===== config.mk =====
export PLATFORM = asap7
export DESIGN_NAME = sample_feeder
export DESIGN_NICKNAME = d
export VERILOG_FILES = /design/src/rtl/sample_feeder_pkg.sv /design/src/rtl/sample_fifo.sv /design/src/rtl/sample_feeder.sv
export SDC_FILE = /design/constraint.sdc
export NUM_CORES = 1
export LEC_CHECK = 0
export ABC_CLOCK_PERIOD_IN_PS = 1340
export CAP_MARGIN = 20
export CORE_MARGIN = 0.5
export CORE_UTILIZATION = 35
export CORNER = WC
export DETAILED_ROUTE_END_ITERATION = 8
export DONT_BUFFER_PORTS = 1
export GPL_TIMING_DRIVEN = 0
export PLACE_DENSITY = 0.54
export SLEW_MARGIN = 20
export SYNTH_ARGS = -nofsm -noshare
export SYNTH_HDL_FRONTEND = slang
export SYNTH_SLANG_ARGS = --single-unit

===== constraint.sdc =====
# times in ps, capacitances in fF
create_clock -name ps_clock -period 1340 [get_ports ps_clock]
set_clock_uncertainty 5 [all_clocks]
set_input_delay 201 -clock ps_clock [delete_from_list [all_inputs] [get_ports ps_clock]]
set_output_delay 201 -clock ps_clock [all_outputs]
set_load 1 [all_outputs]

===== src/rtl/sample_feeder_pkg.sv =====
// Shared definitions for the sample feeder: FSM encodings and default sizes.
// Widths track the interpolator's 15-bit v_in and the 16-bit host PCM bus.
package sample_feeder_pkg;

    localparam int FEED_IN_BITS   = 16;
    localparam int FEED_OUT_BITS  = 15;
    localparam int FEED_DEPTH     = 16;
    localparam int FEED_PRIME_LVL = 8;

    typedef enum logic [1:0] {
        FEED_IDLE     = 2'd0,
        FEED_PRIME    = 2'd1,
        FEED_STREAM   = 2'd2,
        FEED_UNDERRUN = 2'd3
    } feed_state_t;

endpackage


===== src/rtl/sample_fifo.sv =====
// Single-clock FIFO with registered pointers and level; no write-through bypass.
// Ports: ps_clock, reset (sync, high), push/wr_data, pop/rd_data, level, full, empty.
module sample_fifo
    import sample_feeder_pkg::*;
#(
    parameter int W     = FEED_IN_BITS,
    parameter int DEPTH = FEED_DEPTH,
    parameter int AW    = $clog2(DEPTH),
    parameter int LW    = $clog2(DEPTH) + 1
) (
    input  logic          ps_clock,
    input  logic          reset,
    input  logic          push,
    input  logic [W-1:0]  wr_data,
    input  logic          pop,
    output logic [W-1:0]  rd_data,
    output logic [LW-1:0] level,
    output logic          full,
    output logic          empty
);

    localparam logic [LW-1:0] DEPTH_L = LW'(DEPTH);

    logic [W-1:0]  mem [DEPTH];
    logic [AW-1:0] wr_ptr;
    logic [AW-1:0] rd_ptr;
    logic          do_push;
    logic          do_pop;

    assign full    = (level == DEPTH_L);
    assign empty   = (level == '0);
    assign do_push = push && !full;
    assign do_pop  = pop && !empty;
    assign rd_data = mem[rd_ptr];

    // Storage is not reset; the pointers alone define valid contents.
    always_ff @(posedge ps_clock) begin
        if (do_push) begin
            mem[wr_ptr] <= wr_data;
        end
    end

    // Pointer width equals log2(DEPTH), so wrap is the natural overflow.
    always_ff @(posedge ps_clock) begin
        if (reset) begin
            wr_ptr <= '0;
            rd_ptr <= '0;
            level  <= '0;
        end else begin
            if (do_push) begin
                wr_ptr <= wr_ptr + 1'b1;
            end
            if (do_pop) begin
                rd_ptr <= rd_ptr + 1'b1;
            end
            unique case ({do_push, do_pop})
                2'b10:   level <= level + 1'b1;
                2'b01:   level <= level - 1'b1;
                default: level <= level;
            endcase
        end
    end

endmodule


===== src/rtl/sample_feeder.sv =====
// Host PCM -> interpolator v_in feeder: FIFO, prime/stream/underrun FSM, round+saturate.
// Ports: ps_clock, reset (sync, high), start, s_valid/s_data/s_ready (host side),
//        v_in_o (registered sample), state_o, fifo_level, underrun_cnt (saturating).
// Build option SAMPLE_FEEDER_ZERO_ON_UNDERRUN_EN: zero v_in_o from underrun until next pop.
module sample_feeder
    import sample_feeder_pkg::*;
#(
    parameter int IN_W      = FEED_IN_BITS,
    parameter int OUT_W     = FEED_OUT_BITS,
    parameter int DEPTH     = FEED_DEPTH,
    parameter int PRIME_LVL = FEED_PRIME_LVL
) (
    input  logic                     ps_clock,
    input  logic                     reset,
    input  logic                     start,
    input  logic                     s_valid,
    input  logic [IN_W-1:0]          s_data,
    output logic                     s_ready,
    output logic [OUT_W-1:0]         v_in_o,
    output logic [1:0]               state_o,
    output logic [$clog2(DEPTH):0]   fifo_level,
    output logic [15:0]              underrun_cnt
);

    localparam int LW = $clog2(DEPTH) + 1;

    localparam logic [LW-1:0] PRIME_L = LW'(PRIME_LVL);

    localparam logic signed [IN_W:0] SAT_MAX =
        (IN_W+1)'((1 <<< (OUT_W-1)) - 1);
    localparam logic signed [IN_W:0] SAT_MIN =
        (IN_W+1)'(-(1 <<< (OUT_W-1)));

    feed_state_t state;
    feed_state_t state_nxt;

    logic             fifo_full;
    logic             fifo_empty;
    logic [IN_W-1:0]  fifo_rd;
    logic             push;
    logic             pop;
    logic             underrun_evt;
    logic             go_idle;

    logic signed [IN_W:0] rnd;
    logic signed [IN_W:0] half;
    logic [OUT_W-1:0]     conv;

    assign s_ready = !fifo_full && !reset;
    assign push    = s_valid && s_ready;
    assign state_o = state;

    sample_fifo #(
        .W     (IN_W),
        .DEPTH (DEPTH)
    ) u_fifo (
        .ps_clock (ps_clock),
        .reset    (reset),
        .push     (push),
        .wr_data  (s_data),
        .pop      (pop),
        .rd_data  (fifo_rd),
        .level    (fifo_level),
        .full     (fifo_full),
        .empty    (fifo_empty)
    );

    always_ff @(posedge ps_clock) begin
        if (reset) begin
            state <= FEED_IDLE;
        end else begin
            state <= state_nxt;
        end
    end

    always_comb begin
        state_nxt = state;
        unique case (state)
            FEED_IDLE: begin
                if (start) state_nxt = FEED_PRIME;
            end
            FEED_PRIME: begin
                if (!start)                     state_nxt = FEED_IDLE;
                else if (fifo_level >= PRIME_L) state_nxt = FEED_STREAM;
            end
            FEED_STREAM: begin
                if (!start)          state_nxt = FEED_IDLE;
                else if (fifo_empty) state_nxt = FEED_UNDERRUN;
            end
            FEED_UNDERRUN: begin
                state_nxt = start ? FEED_PRIME : FEED_IDLE;
            end
            default: state_nxt = FEED_IDLE;
        endcase
    end

    // Stop takes priority over both pop and underrun in STREAM.
    always_comb begin
        pop          = 1'b0;
        underrun_evt = 1'b0;
        go_idle      = (state_nxt == FEED_IDLE);
        if (state == FEED_STREAM && start) begin
            pop          = !fifo_empty;
            underrun_evt = fifo_empty;
        end
    end

    // Round half up in IN_W+1 bits, then clamp; only 0x7FFF actually overflows.
    always_comb begin
        rnd  = {fifo_rd[IN_W-1], fifo_rd} + (IN_W+1)'(1);
        half = rnd >>> 1;
        conv = half[OUT_W-1:0];
        if (half > SAT_MAX) begin
            conv = SAT_MAX[OUT_W-1:0];
        end else if (half < SAT_MIN) begin
            conv = SAT_MIN[OUT_W-1:0];
        end
    end

    always_ff @(posedge ps_clock) begin
        if (reset) begin
            v_in_o <= '0;
        end else if (go_idle) begin
            v_in_o <= '0;
        end else if (pop) begin
            v_in_o <= conv;
`ifdef SAMPLE_FEEDER_ZERO_ON_UNDERRUN_EN
        end else if (underrun_evt) begin
            v_in_o <= '0;
`endif
        end
    end

    always_ff @(posedge ps_clock) begin
        if (reset) begin
            underrun_cnt <= '0;
        end else if (underrun_evt && underrun_cnt != 16'hFFFF) begin
            underrun_cnt <= underrun_cnt + 16'd1;
        end
    end

endmodule

# After elaboration in Yosys (flattened, before gate mapping)
# Memory sizes are Yosys's and may differ from the RTL's. A register that Yosys moved wholly into a read port is not among the register bits.
# Index checks and enable logic that the tools add are counted.
word_totals:
  wordCells: 53
  input_bits: 20
  regBits: 46
  out_inout_bits: 39
  mem_count: 1
  ram_bits: 256
op_classes:
  muxes: 16
  n_addsub: 6
  n_eq_ne: 7
  reduce_logical: 14
  order_cmp: 3
memory_table:
  columns: ["name", "words", "word_bits", "read_ports", "rd_clocked_by_memory_dff", "wr", "line", "rtl"]
  rows:
  - ["u_fifo.mem", 16, 16, 1, 1, 1, "sample_fifo.sv:24", "logic [W-1:0] mem [DEPTH];"]
ops:
  columns: ["cell", "n"]
  rows:
  - ["2-to-1 mux 15 bit", 2]
  - ["adder 16 x 2 -> 17 bit, second input constant", 1]
  - ["adder 16 x 1 -> 16 bit, second input constant", 1]
  - ["greater-than comparator 16 x 15 -> 1 bit, second input constant", 1]
  - ["< comparator 16 x 15 -> 1 bit, second input constant", 1]
  - ["!= test 16 bit, second input constant", 1]
  - ["2-to-1 mux 2 bit", 5]
  - ["case mux 5 bit (2 select lines)", 1]
  - ["adder 4 x 1 -> 4 bit, second input constant", 2]
  - ["2-to-1 mux 4 bit", 2]
  - ["case mux 2 bit (4 select lines)", 1]
  - ["equality test 2 bit, second input constant", 3]
  - ["logical AND 1 bit", 6]
  - ["adder 5 x 1 -> 5 bit, second input constant", 1]
  - ["equality test 5 bit, second input constant", 1]
  - [">= comparator 5 x 4 -> 1 bit, second input constant", 1]
  - ["zero test 5 bit", 1]
  - ["2-to-1 mux 1 bit", 5]
  - ["subtractor 5 x 1 -> 5 bit, second input constant", 1]
  - ["equality test 2 x 1 -> 1 bit, second input constant", 2]
  - ["zero test 2 bit", 2]
  - ["zero test 1 bit", 3]
  - ["nonzero test 2 bit", 1]
  - ["OR reduction 2 bit", 1]

# Longest topological paths before layout
# Gate-level depths: netlist (run 1).
logic_depth:
  ltp_word: 7
  ltp_mapped: 13

# Cells and area by module
# Synthesis (run 1) repeated with hierarchy kept, for this count alone.
unflattened:
  cells_unflattened: 1685
  hier_area_um2: 213.932
by_module_without_submodules:
  columns: ["mod", "cells_each", "area_per_inst_um2", "instances", "seq_area_each_um2"]
  rows:
  - ["sample_fifo", 1483, 188.286, 1, 79.607]
  - ["sample_feeder", 202, 25.646, 1, 9.623]

# Worst setup path before layout (run 1)
# No wires, ideal clock.
synth_timing:
  path_type: "input to register"
  startpoint: "input port start"
  endpoint: "register underrun_cnt[14]"
  setup_ps: 26.8
  arrival_ps: 651.2
  setup_slack_ps: 657.0
  path_stages: 10
  path_cell_list: "AND4x1 -> OA211x2 -> NAND2x2 -> OR4x2 -> OR3x1 -> BUFx6f -> OR5x1 -> NAND2x1 -> OA211x2 -> BUFx6f"
synth_between:
  elab_chain_len: 3
synth_rtl:
  columns: ["element", "line", "rtl"]
  rows:
  - ["start, declared", "sample_feeder.sv:15", "input logic start,"]
  - ["logical AND 1 bit", "sample_feeder.sv:102", "if (state == FEED_STREAM && start) begin"]
  - ["2-to-1 mux 1 bit", "sample_feeder.sv:102", null]
  - ["logical AND 1 bit", "sample_feeder.sv:137", "end else if (underrun_evt && underrun_cnt != 16'hFFFF) begin"]
  - ["end signal, assigned", "sample_feeder.sv:138", "underrun_cnt <= underrun_cnt + 16'd1;"]
  - ["end, declared", "sample_feeder.sv:22", "output logic [15:0] underrun_cnt"]
# Every way passes these cells.
# A chain may end at the register's enable or synchronous reset.

==> results of run 1 <==
[per-layer routing]
metal | share of wire [%] | global-route usage (%)
M7 | 0 | 0
M6 | 0 | 0
M5 | 1.2 | 0.9109
M4 | 6.6 | 1.724
M3 | 49 | 20.26
M2 | 43 | 23.60
[power groups by stage]
stage / logic (µW) / clock network, µW / registers, µW
4_1_cts: 50.0 / 159 / 242
3_5_place_dp: 49.8 / 0 / 249
6_report: 49.7 / 157 / 242
2_1_floorplan: 43.2 / 0 / 248
5_1_grt: 52.1 / 165 / 242
3_3_place_gp: 49.6 / 0 / 249
[sequential cells by signal, indices dropped and copies added, names as in the netlist, named ones only]
signal,cells
u_fifo.rd_ptr,4
v_in_o,15
u_fifo.mem,256
underrun_cnt,16
state_o,2
u_fifo.level,5
u_fifo.wr_ptr,4
[critical path, delay by kind of cell, from the launching register on]
| kind | cells | cell delay, ps |
|---|---|---|
| buf+inv | 2 | 139 |
| compound gates | 3 | 137 |
| simple gates | 5 | 356 |
| flops | 1 | 116 |
[final cells by class]
cell class | instances | area, µm²
Clock buffer | 28 | 6.663
Fill cell | 2774 | 362.4
Inverter | 155 | 6.838
Multi-Input combinational cell | 1034 | 99.84
Clock inverter | 3 | 0.5686
Sequential cell | 306 | 89.23
Buffer | 121 | 9.258
Tap cell | 178 | 5.190
[cells in the final DEF (no fill, tap or decap), types with 17 or more instances in the layout]
master	n
AND2x2	54
AND3x1	42
AO21x1	294
BUFx2	114
DFFHQNx1	306
INVx1	154
NAND2x1	126
NOR2x1	269
OA211x2	107
OA33x2	20
OR3x1	18
XNOR2x2	17
[worst min-delay path by stage]
stage | from | to | slack [ps] | depth (start not counted)
3_5_place_dp | v_in_o[11] | v_in_o[11] | 85 | 1
6_report | reset | underrun_cnt[1] | 57 | 1
4_1_cts | reset | underrun_cnt[1] | 52 | 1
5_1_grt | reset | underrun_cnt[1] | 51 | 1
3_3_place_gp | v_in_o[3] | v_in_o[3] | 85 | 1
2_1_floorplan | v_in_o[10] | v_in_o[10] | 81 | 1
[cell families (layout without fill, tap and decap cells)]
family          after synthesis  after routing  synth area share (%)
simple gates                547            547                 23.69
compound gates              468            468                 23.47
flops                       306            306                 43.49
buf+inv                     276            307                 7.845
xor+xnor                     18             18                 1.407
fa+ha+maj                     1              1               0.09949
[through the flow]
stage	instances	hold slack [ps]	total power [µW]	util, %	instance area (µm²)
6_report	1825	56.65	448.2	37.51	217.6
5_1_grt	1825	50.79	459.6	37.51	217.6
4_1_cts	1825	52.29	450.6	37.51	217.6
3_5_place_dp	1794	85.15	298.5	36.27	210.4
3_3_place_gp	1794	84.75	298.2	36.27	210.4
2_1_floorplan	1616	81.06	290.9	-	205.2
==> results.md, run 1 <==
- Clock sink count: 306
- Synthesized flop and latch total: around 300
- M2 WL: 2233 µm
- Critical-path cell list: INVx1 -> NAND2x1 -> OA33x2 -> AND4x1 -> AND3x1 -> AND4x1 -> AND4x1 -> AOI21x1 -> BUFx3 -> AOI221x1
- CP Launch Type: register
- Die width: 25.21 µm
- Setup bufs post-CTS: 0
- Hold buffer count at CTS: 0
- Sequential Power Share: 53.9%
- Final hold violations: 0
- Via Count: 14077
- PortBufs: 0
- Inserted Diodes: 0
- CTS H-tree lvls: 1
- Top cell type by total area after synthesis: DFFHQNx1
- DIE HEIGHT: roughly 25 µm
- Synth Cell Area: 205.2 µm²
- Post-cts gate resize count: 0
- Pwr dens: about 2100 mW/mm²
- Die area: 635.6 µm²
- Drt total wl: 5198 µm
- Sw frac: approximately a quarter
- I/O Pins: 59
- Max Slew Vio Count: 0
- Peak supply drop: 954.4 µV
- RSZ-0062 raised after global routing: false
- Final Wtd Congestion: 0.5739
- CP Data Required Time: 1436 ps
- Drt pass-1 iters: 4
- Worst path slowest cell: DFFHQNx1
- Max_cap viols: 0
- CTS tree: done
- Grt ovf: 0
- Clk slew on worst S/H paths: between 20 and 25 ps
- Detail Route Antenna Nets: 0
- Most used cell, CP: AND4x1
- Setup slack after placement: 575.0 ps
- DRT iter0 DRCs: roughly 270
- Mapped Cells: 1616
- Number of buffers created by CTS: 19
- Clock Path Buffers: 3
- Worst Path Arrival: approximately 880 ps
- Initial cell density of the core: a little over a third
- RR Endpoint: v_in_o[7]
- Switching Power: 104.7 µW
- HPWL Detailed: approximately 3800 µm
- Ys async rst share: 0%
- Share of layout cells above drive strength 1: 23.32%
- Int Power: ~340 µW
- Core Region: 580.0 µm²
- Setup_tns: 0 ps
- CP Capture Point: v_in_o[7]
- Syn avg cell area: 0.1270 µm²
- Vias per inst: 7.713
- Yosys cell types: 35
- Crit-path max FO: 10
- Area growth syn-to-layout: 6.054%
- Status: complete, no violations
- Post-synth net total: roughly 1600
- Fin crit period: 787.4 ps
- First-pass GRT wire length: 7485 µm
- Wire length per cell: 2.848 µm
- Final-stage net count: 1658
- Largest net degree at the start of global routing: 23
- Comb power frac: 11.1%
- Rows: 89
- M4 wire length: 343 µm
- DR WL M3: 2559 µm
- Hold Crit Class: input port to register
- Tightest Pin Transition: 162.0 ps
- Worst setup EP type: register
- Worst path max stage delay: ~120 ps
- Residual DRC: 0
- Post-synth top flop: DFFHQNx1
- Leak: approximately 2.8 µW
- WS Path Type: register to register
- Synth top area cells: DFFHQNx1, AO21x1, NOR2x1
- Fmax: between 1000 and 1500 MHz
- R2R setup slack: ~550 ps
- Yosys warning count: 1
- Relative slew slack: 49.38%
- Period utilization: 58.76%
- CTS Root Cell: BUFx8
- PnR worst setup slack: 552.6 ps
- Final setup viols: 0
- Worst-skew pair later-pin latency: about 130 ps
- Worst r2r path cells: 10
- Area share of the largest cell type after synthesis: 43.49%
- Sequential area share after synthesis: 43.49%
- Top cells by count, synth: DFFHQNx1, AO21x1, NOR2x1, INVx1, NAND2x1
- Vias in the first global route: 12364
- Clock share of power: 35.0%
- Tot GR Track Use: 9.628%
- Most frequent cell after synthesis: DFFHQNx1
(Power assumes the default switching activity.)
==> run 2: changes to the inputs <==
--- a/config.mk
+++ b/config.mk
@@ -5,7 +5,8 @@
 export SDC_FILE = /design/constraint.sdc
 export NUM_CORES = 1
 export LEC_CHECK = 0
-export ABC_CLOCK_PERIOD_IN_PS = 1340
+export ABC_AREA = 1
+export ABC_CLOCK_PERIOD_IN_PS = 710
 export CAP_MARGIN = 20
 export CORE_MARGIN = 0.5
 export CORE_UTILIZATION = 35
@@ -13,7 +14,7 @@
 export DETAILED_ROUTE_END_ITERATION = 8
 export DONT_BUFFER_PORTS = 1
 export GPL_TIMING_DRIVEN = 0
-export PLACE_DENSITY = 0.54
+export PLACE_DENSITY = 0.56
 export SLEW_MARGIN = 20
 export SYNTH_ARGS = -nofsm -noshare
 export SYNTH_HDL_FRONTEND = slang
==> constraint.sdc (replaced) <==
# times in ps, capacitances in fF
create_clock -name ps_clock -period 710 [get_ports ps_clock]
set_clock_uncertainty 5 [all_clocks]
set_input_delay 106.5 -clock ps_clock [delete_from_list [all_inputs] [get_ports ps_clock]]
set_output_delay 106.5 -clock ps_clock [all_outputs]
set_load 1 [all_outputs]
==> results.md, run 2 <==
- Switching Power: 213.8 µW
- DP Cell Count: 1977
- Drt pass-1 iters: 4
- Syn avg cell area: 0.1278 µm²
- Ys async rst share: 0%
- Crit-path max FO: 10
- Peak supply drop: 1401 µV
- Worst r2r path cells: 14
- Setup bufs post-CTS: 0
- Post-synth top flop: DFFHQNx1
- Non-Filler Instances: 2029
- Commonest non-fill, non-tap cells in the layout: NAND2x1, DFFHQNx1, OA21x2, AOI21x1, INVx1
- Max reg flops: 256
- DIE HEIGHT: 26.23 µm
- Max_cap viols: 0
- Initial cell density of the core: 35.27%
- Yosys cell types: 36
- Period utilization: between 90% and 100%
- Final setup viols: 0
- CP Launch Type: register
- Worst Path Arrival: about 760 ps
- HPWL Detailed: 4318 µm
- Fmax: 1529 MHz
- PortBufs: 0
- Top cells by count, synth: NAND2x1, DFFHQNx1, OA21x2, AOI21x1, INVx1
- Leak: ~3.3 µW
- Wire length per cell: 3.237 µm
- RSZ-0062 raised after global routing: false
- Int Power: about 670 µW
- Drt total wl: 6567 µm
- Share of layout cells above drive strength 1: 27.56%
- Status: complete, no violations
- Clock sink count: 306
- I/O Pins: 59
- Vias in the first global route: 13857
- Pwr dens: 3692 mW/mm²
- Detail Route Antenna Nets: 0
- Clock Path Buffers: 3
- Sequential Power Share: around 50%
- Final-stage net count: 1804
- Die area: slightly below 700 µm²
- Area share of the largest cell type after synthesis: 40.04%
- Vias per inst: approximately 8
- Largest net degree at the start of global routing: 22
- Tightest Pin Transition: 146.8 ps
- Comb power frac: between 10 and 15%
- WS Path Type: register to register
- Fin area: 239.5 µm²
- Grt ovf: 0
- Synthesized flop and latch total: 306
- Tot GR Track Use: 11.27%
- Worst setup EP type: register
- DRT iter0 DRCs: 259
- Dpl cell area: approximately 230 µm²
- Clk slew on worst S/H paths: about 24 ps
- Most frequent cell after synthesis: NAND2x1
- Fin crit period: 654.2 ps
- Hold depth: 3
- Rows: 93
- Number of buffers created by CTS: 20
- Area growth syn-to-layout: 7.478%
- Sw frac: between 20% and 30%
- Via Count: 15820
- CP Data Required Time: slightly above 800 ps
- Top cell type by total area after synthesis: DFFHQNx1
- Core Region: 631.9 µm²
- Top reg by flops: u_fifo.mem
- Most common cell after layout, fill and taps aside: NAND2x1
- Die width: 26.23 µm
- Residual DRC: 0
- Max Slew Vio Count: 0
- First-pass GRT wire length: 9226 µm
- Yosys warning count: 1
- Setup_tns: 0 ps
- Mapped Cells: roughly 1700
- Synth Cell Area: 222.8 µm²
- Synth top area cells: DFFHQNx1, NAND2x1, OA21x2
- Relative slew slack: between 50% and 60%
- Final hold violations: 0
- Clock share of power: 38.3%
- Hold Crit Class: input port to register
- CTS H-tree lvls: 1
- CTS Root Cell: BUFx8
- Final Wtd Congestion: 0.5860
- Regs by FF count: u_fifo.mem (256), underrun_cnt (16), v_in_o (15)
- CTS tree: done
- Sequential area share after synthesis: between 40% and 50%
- Post-synth net total: 1765
- Worst-skew pair later-pin latency: 130 ps
- Inserted Diodes: 0
## run 2: power groups by stage
stage | Clock, µW | Sequential [µW] | Combinational [µW]
3_3_place_gp | 0 | 458 | 97.0
4_1_cts | 341 | 445 | 100
6_report | 339 | 445 | 100
2_1_floorplan | 0 | 457 | 86.0
5_1_grt | 352 | 446 | 105
3_5_place_dp | 0 | 458 | 97.6
## run 2: metal layers
metal | wire length [µm] | global-route usage [%] | up-vias
M1 | - | - | 5756
M2 | 2637 | 27.12 | 9056
M3 | 3213 | 23.41 | 886
M4 | 555 | 2.093 | 120
M5 | 153 | 1.957 | 2
M6 | 7 | 0 | 0
M7 | 0 | 0 | -
## run 2: cell type report
type / instances / area [µm²]
tap: 233 / 6.794
fill: 2999 / 392.4
clock inverter: 2 / 0.3937
buffer: 128 / 11.56
sequential: 306 / 89.23
inverter: 131 / 5.803
timing repair buffer: 17 / 1.239
clock buffer: 33 / 8.238
multi-input combinational: 1179 / 116.2
## run 2: metrics by stage
stage / hold WS, ps / util, % / total power (µW) / setup WS (ps)
after floorplan: 70.54 / - / 542.8 / 164.2
final: 5.651 / 37.90 / 884.3 / 55.81
after detailed placement: 74.25 / 36.34 / 555.5 / 56.33
after global routing: 1.812 / 37.90 / 902.5 / 35.22
after global placement: 73.82 / 36.34 / 555.0 / 55.55
after CTS: 1.379 / 37.89 / 886.4 / 57.33
## run 2: timing repair
action,in CTS,in global routing
hold buffers,16,1
endpoints found under the setup margin,0,0
hold endpoints to repair,65,1
resized for setup,0,0
## run 2: cells by family after synthesis
logic type / count (synthesis) / synth area share (%)
xor gates and xnor gates: 9 / 0.6477
and+or+nand+nor: 548 / 21.97
AOI/OAI and AO/OA: 621 / 29.46
adders and majority gates: 1 / 0.09160
buffers and inverters: 259 / 7.792
DFF: 306 / 40.04
## run 2: critical path, cell delays in order, from the launching register on
cell and delay [ps]:
DFFHQNx1 106, INVx3 41, BUFx2 73, AOI21x1 37, OAI21x1 24, AOI21x1 25
NAND2x1 22, NAND2x1 51, OAI21x1 50, NOR2x1 36, NAND2x1 25, OAI21x1 30
NAND2x2 35, BUFx12f 40, AOI21x1 17
## run 2: final timing paths
path,startpoint,end,slack [ps]
setup reg to reg,register,v_in_o[4],56
setup / recovery,register,v_in_o[4],56
hold / removal,s_valid,u_fifo.wr_ptr[0],6
hold reg to reg,underrun_cnt[3],underrun_cnt[3],74
